`src/rtl/alu_pkg.sv`:
```
// Shared types for the ALU operand-entry sequencer.
// Holds FSM states, ALU opcodes and flag bit positions.
package alu_pkg;

  typedef enum logic [1:0] {
    WAIT_A  = 2'd0,
    WAIT_B  = 2'd1,
    WAIT_OP = 2'd2,
    SHOW    = 2'd3
  } state_t;

  typedef enum logic [1:0] {
    OP_ADD = 2'b00,
    OP_SUB = 2'b01,
    OP_OR  = 2'b10,
    OP_AND = 2'b11
  } opcode_t;

  localparam int FLAG_N = 3;
  localparam int FLAG_C = 2;
  localparam int FLAG_Z = 1;
  localparam int FLAG_V = 0;

endpackage

```
`src/rtl/alu_sequencer_if.sv`:
```
// Front-panel bus: switches/buttons in, display/LEDs out.
// master = panel side (drives DataIn/Enter/Undo), slave = sequencer.
interface alu_sequencer_if #(
  parameter int N = 8
);
  logic [N-1:0] DataIn;
  logic         Enter;
  logic         Undo;
  logic [N-1:0] ToDisplay;
  logic [3:0]   Flags;
  logic [1:0]   State;

  modport master (
    output DataIn, Enter, Undo,
    input  ToDisplay, Flags, State
  );

  modport slave (
    input  DataIn, Enter, Undo,
    output ToDisplay, Flags, State
  );
endinterface

```
`src/rtl/alu_core.sv`:
```
// Combinational four-function ALU: A, B, OpCode -> Result, Flags.
// Flags = {N, C, Z, V}; C and V are forced to 0 for logic ops.
module alu_core
  import alu_pkg::*;
#(
  parameter int N = 8
) (
  input  logic [N-1:0] A,
  input  logic [N-1:0] B,
  input  logic [1:0]   OpCode,
  output logic [N-1:0] Result,
  output logic [3:0]   Flags
);

  logic [N:0] sum;
  logic       arith;
  logic       ovf;
  opcode_t    op;

  assign op = opcode_t'(OpCode);

  always_comb begin
    sum   = '0;
    arith = 1'b0;
    ovf   = 1'b0;
    unique case (op)
      OP_ADD: begin
        sum   = {1'b0, A} + {1'b0, B};
        arith = 1'b1;
        ovf   = (A[N-1] == B[N-1]) &&
                (sum[N-1] != A[N-1]);
      end
      OP_SUB: begin
        // Carry out set means no borrow.
        sum   = {1'b0, A} + {1'b0, ~B}
              + {{N{1'b0}}, 1'b1};
        arith = 1'b1;
        ovf   = (A[N-1] != B[N-1]) &&
                (sum[N-1] != A[N-1]);
      end
      OP_OR:  sum = {1'b0, A | B};
      OP_AND: sum = {1'b0, A & B};
      default: sum = '0;
    endcase
  end

  assign Result = sum[N-1:0];

  always_comb begin
    Flags         = 4'b0000;
    Flags[FLAG_N] = sum[N-1];
    Flags[FLAG_C] = arith & sum[N];
    Flags[FLAG_Z] = (sum[N-1:0] == '0);
    Flags[FLAG_V] = ovf;
  end

endmodule

```
`src/rtl/alu_sequencer.sv`:
```
// Operand-entry controller: Enter edges load A, B, opcode, then show.
// Ports: clk, reset (sync, high); bus = alu_sequencer_if.slave.
module alu_sequencer
  import alu_pkg::*;
#(
  parameter int N = 8
) (
  input logic              clk,
  input logic              reset,
  alu_sequencer_if.slave   bus
);

  state_t       state;
  logic         enter_q;
  logic         undo_q;
  logic [N-1:0] a_reg;
  logic [N-1:0] b_reg;
  logic [1:0]   op_reg;
  logic [N-1:0] res_reg;
  logic [3:0]   flg_reg;

  logic         enter_edge;
  logic         undo_edge;
  logic [N-1:0] alu_res;
  logic [3:0]   alu_flg;

  assign enter_edge = bus.Enter & ~enter_q;
  assign undo_edge  = bus.Undo  & ~undo_q;

  alu_core #(.N(N)) u_core (
    .A      (a_reg),
    .B      (b_reg),
    .OpCode (bus.DataIn[1:0]),
    .Result (alu_res),
    .Flags  (alu_flg)
  );

  always_ff @(posedge clk) begin
    if (reset) begin
      state   <= WAIT_A;
      enter_q <= 1'b0;
      undo_q  <= 1'b0;
      a_reg   <= '0;
      b_reg   <= '0;
      op_reg  <= 2'b00;
      res_reg <= '0;
      flg_reg <= 4'b0000;
    end else begin
      enter_q <= bus.Enter;
      undo_q  <= bus.Undo;
      // Undo takes priority; a coincident Enter is dropped.
      if (undo_edge) begin
        unique case (state)
          WAIT_A:  state <= WAIT_A;
          WAIT_B:  state <= WAIT_A;
          WAIT_OP: state <= WAIT_B;
          SHOW:    state <= WAIT_OP;
          default: state <= WAIT_A;
        endcase
      end else if (enter_edge) begin
        unique case (state)
          WAIT_A: begin
            a_reg <= bus.DataIn;
            state <= WAIT_B;
          end
          WAIT_B: begin
            b_reg <= bus.DataIn;
            state <= WAIT_OP;
          end
          WAIT_OP: begin
            op_reg  <= bus.DataIn[1:0];
            res_reg <= alu_res;
            flg_reg <= alu_flg;
            state   <= SHOW;
          end
          SHOW: begin
            // Chain: result becomes the next operand A.
            a_reg <= res_reg;
            state <= WAIT_B;
          end
          default: state <= WAIT_A;
        endcase
      end
    end
  end

  assign bus.ToDisplay = (state == SHOW) ? res_reg : bus.DataIn;
  assign bus.Flags     = (state == SHOW) ? flg_reg : 4'b0000;
  assign bus.State     = state;

endmodule

```
`src/flat_wrapper.sv`:
```
// flat-port wrapper written by rule: the top's interface ports become plain ports
module alu_sequencer_flat import alu_pkg::*;
#(
  parameter int N = 8
)
  (clk, reset, bus_DataIn, bus_Enter, bus_Undo, bus_ToDisplay, bus_Flags, bus_State);
  alu_sequencer_if #(.N(N)) bus_i ();
  input logic clk;
  input logic reset;
  input wire logic [$bits(bus_i.DataIn)-1:0] bus_DataIn;
  input wire logic [$bits(bus_i.Enter)-1:0] bus_Enter;
  input wire logic [$bits(bus_i.Undo)-1:0] bus_Undo;
  output wire logic [$bits(bus_i.ToDisplay)-1:0] bus_ToDisplay;
  output wire logic [$bits(bus_i.Flags)-1:0] bus_Flags;
  output wire logic [$bits(bus_i.State)-1:0] bus_State;
  assign bus_i.DataIn = bus_DataIn;
  assign bus_i.Enter = bus_Enter;
  assign bus_i.Undo = bus_Undo;
  assign bus_ToDisplay = bus_i.ToDisplay;
  assign bus_Flags = bus_i.Flags;
  assign bus_State = bus_i.State;
  alu_sequencer #(.N(N)) u_core (.clk(clk), .reset(reset), .bus(bus_i));
endmodule
```
`config.mk`:
```
export PLATFORM = asap7
export DESIGN_NAME = alu_sequencer_flat
export DESIGN_NICKNAME = d
export VERILOG_FILES = /design/src/rtl/alu_pkg.sv /design/src/rtl/alu_sequencer_if.sv /design/src/rtl/alu_core.sv /design/src/rtl/alu_sequencer.sv /design/src/flat_wrapper.sv
export SDC_FILE = /design/constraint.sdc
export NUM_CORES = 1
export LEC_CHECK = 0
export BUFFER_PORTS_ARGS = -buffer_cell BUFx2_ASAP7_75t_R
export CAP_MARGIN = 20
export CORE_MARGIN = 3
export CORE_UTILIZATION = 55
export CORNER = BC
export DETAILED_ROUTE_END_ITERATION = 10
export PLACE_DENSITY_LB_ADDON = 0.3
export SETUP_SLACK_MARGIN = 10.0
export SLEW_MARGIN = 40
export SYNTH_ARGS = -nofsm -noshare
export SYNTH_HDL_FRONTEND = slang
export SYNTH_SLANG_ARGS = --single-unit
```
`constraint.sdc`:
```
# times in ps, capacitances in fF
create_clock -name clk -period 350 [get_ports clk]
set_input_delay 70 -clock clk [delete_from_list [all_inputs] [get_ports clk]]
set_output_delay 70 -clock clk [all_outputs]
set_load 2 [all_outputs]
```
# Word-level counts from Yosys, hierarchy flattened
# Index checks and enable logic that the tools add are counted.
dict set report op_classes {
  n_addsub 3
  eq_ne 10
  bitwise 9
  mux 10
  n_reduce_logical 13
}
# operator count
set op_table {}
lappend op_table {{case mux 9 bit (4 select lines)} 1}
lappend op_table {{adder 8 x 8 -> 9 bit} 2}
lappend op_table {{case mux 8 bit (2 select lines)} 1}
lappend op_table {{case mux 2 bit (3 select lines)} 2}
lappend op_table {{adder 9 x 1 -> 9 bit, second input constant} 1}
lappend op_table {{AND reduction 3 bit} 3}
lappend op_table {{AND 8 bit} 1}
lappend op_table {{equality test 2 bit, second input constant} 4}
lappend op_table {{logical NOT 8 bit} 1}
lappend op_table {{two-way mux 8 bit} 1}
lappend op_table {{inverter 8 bit} 1}
lappend op_table {{bitwise OR 8 bit} 1}
lappend op_table {{OR reduction 2 bit} 3}
lappend op_table {{equality test 2 x 1 -> 1 bit, second input constant} 2}
lappend op_table {{logical NOT 2 bit} 2}
lappend op_table {{two-way mux 2 bit} 2}
lappend op_table {{two-way mux 4 bit} 1}
lappend op_table {{nonzero test 2 bit} 2}
lappend op_table {{AND 1 bit} 3}
lappend op_table {{!= test 1 bit} 3}
lappend op_table {{inverter 1 bit} 3}
lappend op_table {{logical AND 1 bit} 2}
lappend op_table {{case mux 1 bit (2 select lines)} 1}
lappend op_table {{equality test 1 bit} 1}
lappend op_table {{two-way mux 1 bit} 1}
dict set report totals {
  regBits 32
  output_inout_bits 14
  wordCells 52
  inputBits 12
}

# Longest topological paths before layout
# Gate-level depths: netlist of the first run.
dict set report logic_depth {
  depth_word 6
  depth_mapped 10
}

# Modules after synthesis
# A second synthesis of the first run with hierarchy kept.
dict set report hier_totals {
  hier_cells 334
  area_unflattened_um2 39.614
}
# module area_each_um2 instances cells_each
set by_module_without_submodules {}
lappend by_module_without_submodules {alu_sequencer 21.243 1 159}
lappend by_module_without_submodules {alu_core 18.371 1 175}

# Worst setup path before layout of the first run
# OpenSTA, ideal clock, no wires.
dict set report synth_timing {
  path_type {register -> register}
  from {register u_core.b_reg[1]}
  to {register u_core.flg_reg[1]}
  synth_period_minus_slack_ps 290.9
  stages_incl_launch_ff 11
  path_slack_ps 59.1
  arrival_ps 275.9
  required_ps 335.0
  cell_sequence {DFFHQNx1 > INVx1 > FAx1 > FAx1 > INVx1 > MAJx2 > OA211x2 > NOR3x1 > OA31x2 > AND5x1 > AO21x2}
}
dict set report synth_via {
  elab_chain_len 5
  word_cells_on_any_way 8
  cone_classes {3 x add/sub; 1 x mux; 3 x bitwise; 1 x reduce/logical}
}
# element line
set synth_lines {}
lappend synth_lines {{start, declared} alu_sequencer.sv:17} ;# logic [N-1:0] b_reg;
lappend synth_lines {{start signal, assigned} alu_sequencer.sv:67} ;# b_reg <= bus.DataIn;
lappend synth_lines {{inverter 8 bit} alu_core.sv:35} ;# sum = {1'b0, A} + {1'b0, ~B}
lappend synth_lines {{adder 8 x 8 -> 9 bit} alu_core.sv:35}
lappend synth_lines {{adder 9 x 1 -> 9 bit} alu_core.sv:36} ;# + {{N{1'b0}}, 1'b1};
lappend synth_lines {{case mux 9 bit (4 select lines) *} alu_core.sv:26} ;# unique case (op)
lappend synth_lines {{logical NOT 8 bit *} alu_core.sv:53} ;# Flags[FLAG_Z] = (sum[N-1:0] == '0);
lappend synth_lines {{end signal, assigned} alu_sequencer.sv:73} ;# flg_reg <= alu_flg;
lappend synth_lines {{end, declared} alu_sequencer.sv:20} ;# logic [3:0] flg_reg;
# Mark *: on every way between the ends. The rest lies on a longest branch, timed or not.
# A chain may end at the register's enable or synchronous reset.

# Worst setup path after layout of the first run
# Same ends and word-level chain as after synthesis.

==> run summary, run 1 <==
Status = finished clean
Pins Over Slew Limit = 0
Io pins = 26
Total negative slack = 0 ps
Hold slack final = 42.2 ps
Port buffer count = 25
# Post-CTS Setup Buffers = 0
Switching share of power = 0.340
Worst-margin pin slew = 106 ps
Syn Std Cell Area = 39.0 um^2
Placed insts = 378
Pwr/cell area = 8970 nW/um^2
Die Area = 208 um^2
TritonCTS clock tree = built
Dpl cell area = 40.2 um^2
Fin. Hold Viols = 0
Die extent in y = 14.4 um
Routed Antenna Nets = 0
Number of core rows = 30
Syn Nets = 334
LEAKAGE = 25.9 nW
Crit end category = register
Fin crit share = 0.866
Clock Skew = 2.64 ps
Core ar. = 67.8 um^2
H-tree Lvls = 2
Hold Crit Class = register to register
Hold Crit Depth = 1
Layout Nets = 340
Final Util = 0.602
Worst r2r path cells = 10
Synth cell types = 42
Routability cong. = 0.558
CP Class = register to register
Max stage delay on crit path = 49 ps
DRT iter0 DRCs = 54
Worst setup margin = 46.9 ps
Area Growth Syn to Fin = 4.59%
Largest net degree at the start of global routing = 25
Slowest cell on crit path = DFFHQNx1
Sw Pwr = 124 uW
Max FO, Critical Path = 4
Drt total wl = 810 um
Int Pwr = 242 uW
TritonCTS buffer count = 5
Relative slew slack = 0.670
Layout cell share with drive strength beyond 1 = 0.423
Fin area = 40.8 um^2
DR pass1 iterations = 4
First-pass GRT wire length = 1270 um
CTS root buf = BUFx2
RSZ-0062 raised after global routing = false
Max-cap violations = 0
Worst slack at placement = 45.6 ps
Number of diodes = 0
Worst-Skew Late Latency = 37 ps
Number of global-route vias before repair = 2533
Clk network pwr share = 0.225
Die width = 14.4 um
Setup violations, final = 0
Post-CTS Hold Fix Bufs = 0
Clk sinks = 31
Comb power frac = 0.340
Post-CTS sizing = 0
Clock transition at path regs = 21 ps
Vias = 2844
Sequential share of power = 0.435
CP Launch Type = register
Number of remaining DRC errors = 0
DPL Wire Length = 640 um
Max Fclk = 3.30 GHz
Non-filler cells, final = 386
Crit-path cells = INVx1 -> FAx1 -> FAx1 -> INVx1 -> MAJx2 -> OA211x2 -> NOR3x1 -> OA31x2 -> AND5x1 -> AO21x2
Overflow after GRT = 0
Synth Area per Inst = 0.122 um^2
Asr flop ratio synth = 0
Drt wl/cell = 2.10 um
CP arrival = 333 ps
Peak supply drop = 2.06 mV
Main flop type after synthesis = DFFHQNx1
Post-layout min period = 303 ps
Sequential cell area fraction in the yosys report = 0.232
Initial Utilization = 0.576
Ys Warns = 1
Vias per cell = 7.37
CTS Buffer Depth = 2
Synth Instances = 319
Overall Global Routing Usage = 0.0457
Req. time, crit path = 380 ps
Overall Power = 366 uW
Register bit count reported by yosys = 31
Yosys cell counts, types with 6 or more instances:
master,instances,area [um^2]
OAI21x1,6,0.700
OA211x2,31,3.62
AND2x2,15,1.31
NOR2x1,19,1.66
DFFHQNx1,31,9.04
OR3x1,8,0.700
INVx1,27,1.18
BUFx2,14,1.02
NAND2x1,28,2.45
AO21x1,19,1.66
AND3x1,9,0.787
OA21x2,15,1.53
OR2x2,14,1.22
MAJx2,11,1.44
cell families (layout without fill, tap and decap cells):
| kind of cell | after synthesis | after routing | synth area share |
|---|---|---|---|
| simple gates | 106 | 106 | 0.255 |
| compound gates | 103 | 103 | 0.323 |
| buf+inv | 56 | 63 | 0.0986 |
| flops | 31 | 31 | 0.232 |
| fa+ha+maj | 14 | 14 | 0.0527 |
| xor+xnor | 9 | 9 | 0.0385 |
critical path: cells and delay by family (launching register included):
kind	cells	cell delay, ps
compound gates	3	62
fa+ha+maj	3	96
buf+inv	2	48
flops	1	49
simple gates	2	40
cell usage in the layout, fill, tap and decap left out, drive strengths merged, types with 6 or more instances in the layout:
master,count
OA21,15
OR2,15
AO21,20
AND3,9
MAJ,11
BUF,34
DFFHQN,31
NOR2,19
OA211,31
OR3,8
NAND2,28
INV,29
OAI21,6
AND2,16
layout make-up:
class | count | area [um^2]
fill | 369 | 27.0
multi-input combinational | 232 | 26.1
sequential | 31 | 9.04
timing repair buffer | 26 | 1.91
tap | 60 | 1.75
inverter | 29 | 1.31
clock buffer | 8 | 0.671
metal layers:
metal / vias up / GRT usage / share of wire / wire length (um)
M7: - / 0 / 0 / 0
M6: 0 / 0 / 0 / 0
M5: 0 / 0.00854 / 0.025 / 20
M4: 29 / 0.0181 / 0.091 / 74
M3: 148 / 0.0952 / 0.51 / 410
M2: 1547 / 0.0980 / 0.38 / 304
M1: 1120 / - / - / -
power groups by stage:
stage,clock (mW),combinational [mW],sequential (mW)
final,0.0823,0.125,0.159
after global routing,0.0862,0.130,0.160
after CTS,0.0827,0.125,0.159
after detailed placement,0,0.124,0.165
after global placement,0,0.123,0.164
after floorplan,0,0.124,0.154
worst paths after layout:
kind                     start                end  slack [ps]
max reg2reg    u_core.b_reg[1]  u_core.flg_reg[1]          47
min reg2reg  u_core.res_reg[0]  u_core.res_reg[0]          42
max            u_core.b_reg[1]  u_core.flg_reg[1]          47
min          u_core.res_reg[0]  u_core.res_reg[0]          42
(Power assumes the default switching activity.)
==> run 2, diff against run 1 <==
Settings changed: ABC_AREA set to 1, CORE_MARGIN 3 to unset.
==> run summary, run 2 <==
H-tree Lvls = 2 (unchanged)
Comb power frac = 0.333 (-0.007)
Layout Nets = 369 (+8.5%)
Syn Std Cell Area = 38.7 um^2 (-0.94%)
Routed Antenna Nets = 0 (unchanged)
Post-layout min period = 282 ps (-21.2 ps)
Worst-margin pin slew = 122 ps (+16.7 ps)
Sequential share of power = 0.363 (-0.072)
Pwr/cell area = 10200 nW/um^2 (+14%)
DR pass1 iterations = 4 (unchanged)
First-pass GRT wire length = 1160 um (-8.8%)
Synth Instances = 339 (+6.3%)
# Post-CTS Setup Buffers = 0 (unchanged)
Fin crit share = 0.806 (-0.0605)
Core ar. = 67.4 um^2 (-0.65%)
Io pins = 26 (unchanged)
Setup violations, final = 0 (unchanged)
Switching share of power = 0.340 (about the same)
CP Class = register to output port
Most frequent cell after synthesis = NAND2x1
Routability cong. = 0.548 (-1.8%)
Ys Warns = 1 (unchanged)
Die extent in y = 10.4 um (-28%)
Sw Pwr = 145 uW (+17%)
Max FO, Critical Path = 15 (+11)
Relative slew slack = 0.618 (-0.0521)
Initial Utilization = 0.574 (-0.00168)
Vias = 2770 (-2.6%)
Clock Skew = 3.24 ps (+0.599 ps)
Number of diodes = 0 (unchanged)
Overall Power = 427 uW (+17%)
LEAKAGE = 26.6 nW (+2.7%)
Die Area = 108 um^2 (-48%)
Non-filler cells, final = 415 (+7.5%)
Max-cap violations = 0 (unchanged)
DRT iter0 DRCs = 32 (-41%)
Layout cell share with drive strength beyond 1 = 0.307 (-0.116)
Drt total wl = 713 um (-12%)
Worst setup margin = 68.0 ps (+21.2 ps)
CP Launch Type = register
CP arrival = 212 ps (-121 ps)
Sequential cell area fraction in the yosys report = 0.234 (+0.00218)
Post-CTS sizing = 0 (unchanged)
CTS Buffer Depth = 2 (unchanged)
CTS root buf = BUFx2
Yosys top cell area share = 0.234 (+0.00218)
Int Pwr = 282 uW (+17%)
Syn Nets = 354 (+6.0%)
Peak supply drop = 2.59 mV (+26%)
Area leader, netlist = DFFHQNx1
Number of global-route vias before repair = 2541 (+0.32%)
Post-CTS Hold Fix Bufs = 0 (unchanged)
Fin. Hold Viols = 0 (unchanged)
Asr flop ratio synth = 0 (unchanged)
Overflow after GRT = 0 (unchanged)
TritonCTS clock tree = built
Area contributors post-synth = DFFHQNx1 (23%), NAND2x1 (11%), NOR2x1 (10%)
TritonCTS buffer count = 5 (unchanged)
Total negative slack = 0 ps (unchanged)
Worst-Skew Late Latency = 38 ps (about the same)
Crit end category = output port
DPL Wire Length = 571 um (-11%)
Hold Crit Class = input port to register
Placed insts = 407 (+7.7%)
Status = finished clean
Req. time, crit path = 280 ps (-100 ps)
Synth top cells by count = NAND2x1 (47), NOR2x1 (44), INVx1 (38)
Clk sinks = 31 (unchanged)
Max Fclk = 3.55 GHz (+7.5%)
Port buffer count = 25 (unchanged)
RSZ-0062 raised after global routing = false
Worst slack at placement = 80.6 ps (+35.0 ps)
Overall Global Routing Usage = 0.0824 (+0.0367)
Area Growth Syn to Fin = 8.41%
Most frequent cells in the layout = NAND2x1 (47), NOR2x1 (44), INVx1 (38)
Vias per cell = 6.67 (-9.4%)
Number of remaining DRC errors = 0 (unchanged)
Pins Over Slew Limit = 0 (unchanged)
Synth cell types = 29 (-31%)
Largest net degree at the start of global routing = 25 (unchanged)
Synth Area per Inst = 0.114 um^2 (-6.8%)
Leading cell type in the layout, fill and taps excluded = NAND2x1
Clk network pwr share = 0.304 (+0.079)
Die width = 10.4 um (-28%)
Number of core rows = 30 (unchanged)
Drt wl/cell = 1.72 um (-18%)
Clock transition at path regs = 24 ps (+3 ps)
Register bit count reported by yosys = 31 (unchanged)
Main flop type after synthesis = DFFHQNx1
run 2: final timing paths:
check	from	end	slack, ps	cells after the start
worst max-delay path	u_core.bus.State[1]	bus_ToDisplay[3]	68	5
worst min-delay path	bus_Enter	u_core.enter_q	43	2
worst max register to register	u_core.a_reg[1]	u_core.flg_reg[1]	76	12
worst min register to register	u_core.res_reg[1]	u_core.res_reg[1]	43	1
run 2: cell families (layout without fill, tap and decap cells):
kind of cell	Yosys count	after routing	synth area share
xor+xnor	10	10	0.0415
buf+inv	62	78	0.0913
flops	31	31	0.234
fa+ha+maj	4	4	0.0192
compound gates	106	106	0.299
simple gates	126	126	0.315
run 2: critical path, stage by stage, from the launching register on:
cell and delay [ps]:
DFFHQNx1 55, NOR2x1 30, INVx2 34, NOR2x1 13, AO21x1 21, BUFx2 18
run 2: power groups by stage:
stage          Sequential, mW  Clock (mW)  Combinational [mW]
2_1_floorplan           0.156           0               0.132
6_report                0.155       0.130               0.142
4_1_cts                 0.155       0.131               0.142
5_1_grt                 0.156       0.134               0.148
3_3_place_gp            0.160           0               0.141
3_5_place_dp            0.161           0               0.142
run 2: layer usage:
metal	up-vias	global-route usage	share of wire	routed length, um
M1	1111	-	-	-
M2	1474	0.193	0.41	293
M3	160	0.166	0.47	336
M4	25	0.0179	0.088	63
M5	0	0.0205	0.028	20
M6	0	0	0	0
M7	-	0	0	0
run 2: layout make-up:
class                   instances  area (um^2)
multi-input cells             246         26.1
clock buffers                   8         1.11
flip-flops and latches         31         9.04
fillers                       378         25.4
repair buffers                 25         1.82
inverters                      45         2.10
well taps                      60         1.75
run 2: metrics by stage:
step | hold WS [ps] | util | instance area [um^2]
final | 42.5 | 0.622 | 41.9
after global routing | 41.3 | 0.622 | 41.9
after CTS | 42.4 | 0.622 | 41.9
after detailed placement | 42.0 | 0.606 | 40.8
after global placement | 41.9 | 0.606 | 40.8
after floorplan | 40.6 | - | 38.7
==> run 3, diff against run 2 <==
Clock period 350 ps to 280 ps, I/O delays scaled along.
==> run summary, run 3 (synthesis results as in run 2) <==
Clock Skew = 2.90 ps (-0.344 ps)
Overall Power = 583 uW (+37%)
Number of diodes = 0 (unchanged)
DPL Wire Length = 565 um (-1.0%)
Pwr/cell area = 13500 nW/um^2 (+33%)
Routed Antenna Nets = 0 (unchanged)
Layout Nets = 378 (+2.4%)
Fin. Hold Viols = 0 (unchanged)
Die extent in y = 10.4 um (unchanged)
Drt total wl = 699 um (-2.0%)
Max FO, Critical Path = 15 (unchanged)
Number of global-route vias before repair = 2505 (-1.4%)
Pins Over Slew Limit = 0 (unchanged)
M2 WL = 285 um (-2.7%)
Number of core rows = 30 (unchanged)
Die width = 10.4 um (unchanged)
RSZ-0062 raised after global routing = true
LEAKAGE = 28.2 nW (+6.1%)
Hold_sp = bus_Enter
Most frequent cells in the layout = NAND2x1 (47), NOR2x1 (44), INVx1 (38)
Post-layout min period = 260 ps
Placed insts = 413 (+1.5%)
Number of remaining DRC errors = 0 (unchanged)
CTS root buf = BUFx2
Overall Global Routing Usage = 0.0813 (-0.00110)
WL M4 = 60 um (-4.8%)
Crit end category = output port
Relative slew slack = 0.616 (-0.00225)
Post-CTS Hold Fix Bufs = 0 (unchanged)
Total negative slack = 0 ps (unchanged)
Area Growth Syn to Fin = 11.5%
Initial Utilization = 0.574 (unchanged)
Worst Setup SP = u_core.bus.State[1]
Max Fclk = 3.85 GHz
Layout cell share with drive strength beyond 1 = 0.327 (+0.0199)
Worst-Skew Late Latency = 38 ps (about the same)
Clk sinks = 31 (unchanged)
Worst-margin pin slew = 123 ps (+0.720 ps)
Overflow after GRT = 0 (unchanged)
Req. time, crit path = 224 ps (-56 ps)
Peak supply drop = 3.95 mV (+53%)
First-pass GRT wire length = 1150 um (-0.78%)
WL M3 = 333 um (-0.89%)
Core ar. = 67.4 um^2 (unchanged)
Hold Crit Class = input port to register
CP Launch Type = register
Vias per cell = 6.52 (-2.4%)
Port buffer count = 25 (unchanged)
R2R Path Start = u_core.a_reg[0]
TritonCTS buffer count = 5 (unchanged)
Drt wl/cell = 1.65 um (-4.0%)
CP Class = register to output port
Routability cong. = 0.554 (+1.0%)
Clock transition at path regs = 25 ps (about the same)
Die Area = 108 um^2 (unchanged)
Fillers = 363 (-4.0%)
Fin crit share = 0.927
Dpl cell area = 41.3 um^2 (+1.3%)
Io pins = 26 (unchanged)
Status = finished clean
Fin area = 43.1 um^2 (+2.8%)
DR pass1 iterations = 3 (-1)
H-tree Lvls = 2 (unchanged)
CP arrival = 204 ps (-8 ps)
Leading cell type in the layout, fill and taps excluded = NAND2x1
Max-cap violations = 0 (unchanged)
Setup violations, final = 0 (unchanged)
DRT iter0 DRCs = 16 (-50%)
CTS Buffer Depth = 2 (unchanged)
Vias = 2763 (-0.25%)
TritonCTS clock tree = built
Non-filler cells, final = 424 (+2.2%)
Largest net degree at the start of global routing = 25 (unchanged)
-- run 3: cell count changes in the layout (fill, tap and decap cells not counted) --
| cell | previous run | this run |
|---|---|---|
| BUFx2 | 31 | 30 |
| DFFHQNx2 | 0 | 1 |
| INVx3 | 0 | 1 |
| BUFx3 | 0 | 9 |
| DFFHQNx1 | 31 | 30 |
| BUFx24 | 1 | 2 |
| INVx2 | 6 | 5 |
-- run 3: final cells by class --
class	count	area, um^2	share of cell area
Tap cell	60	1.75	0.0406
Clock buffer	8	1.47	0.0342
Multi-Input combinational cell	246	26.1	0.606
Timing Repair Buffer	34	2.61	0.0606
Sequential cell	31	9.05	0.210
Inverter	45	2.11	0.0491
-- run 3: worst max-delay path, cell delays in order, from the launching register on --
cell      delay (ps)
DFFHQNx1          54
NOR2x1            30
INVx3             28
NOR2x1            12
AO21x1            21
BUFx2             18
-- run 3: where the power goes --
| group | internal, mW | total (mW) | switching, mW |
|---|---|---|---|
| Combinational | 0.0764 | 0.184 | 0.107 |
| Sequential | 0.179 | 0.191 | 0.0121 |
| Clock | 0.143 | 0.208 | 0.0653 |
| Total | 0.398 | 0.583 | 0.184 |
-- run 3: per-layer routing --
layer	share of wire	global-route usage	up-vias
M2	0.41	0.192	1457
M4	0.086	0.0197	19
M7	0	0	-
M5	0.027	0.0221	0
M3	0.48	0.160	158
M6	0	0	0
M1	-	-	1129
-- run 3: through the flow --
stage                util  setup slack [ps]  hold WS [ps]
CTS                 0.635              12.9          27.0
floorplan               -              22.9          40.6
global route        0.640              9.07          25.6
detailed placement  0.614              18.9          43.0
global placement    0.614              22.8          42.2
finish              0.640              20.4          28.1
-- run 3: path summary, 6_finish.rpt --
kind | endpoint | slack [ps] | cells past startpoint
max | bus_ToDisplay[3] | 20 | 5
min | u_core.enter_q | 28 | 2
max reg2reg | u_core.flg_reg[1] | 25 | 12
min reg2reg | u_core.res_reg[1] | 44 | 1
-- run 3: repair_timing --
item	4_1_cts	5_1_grt
setup endpoints to repair	0	8
gates resized for setup	0	2
setup buffers	0	3
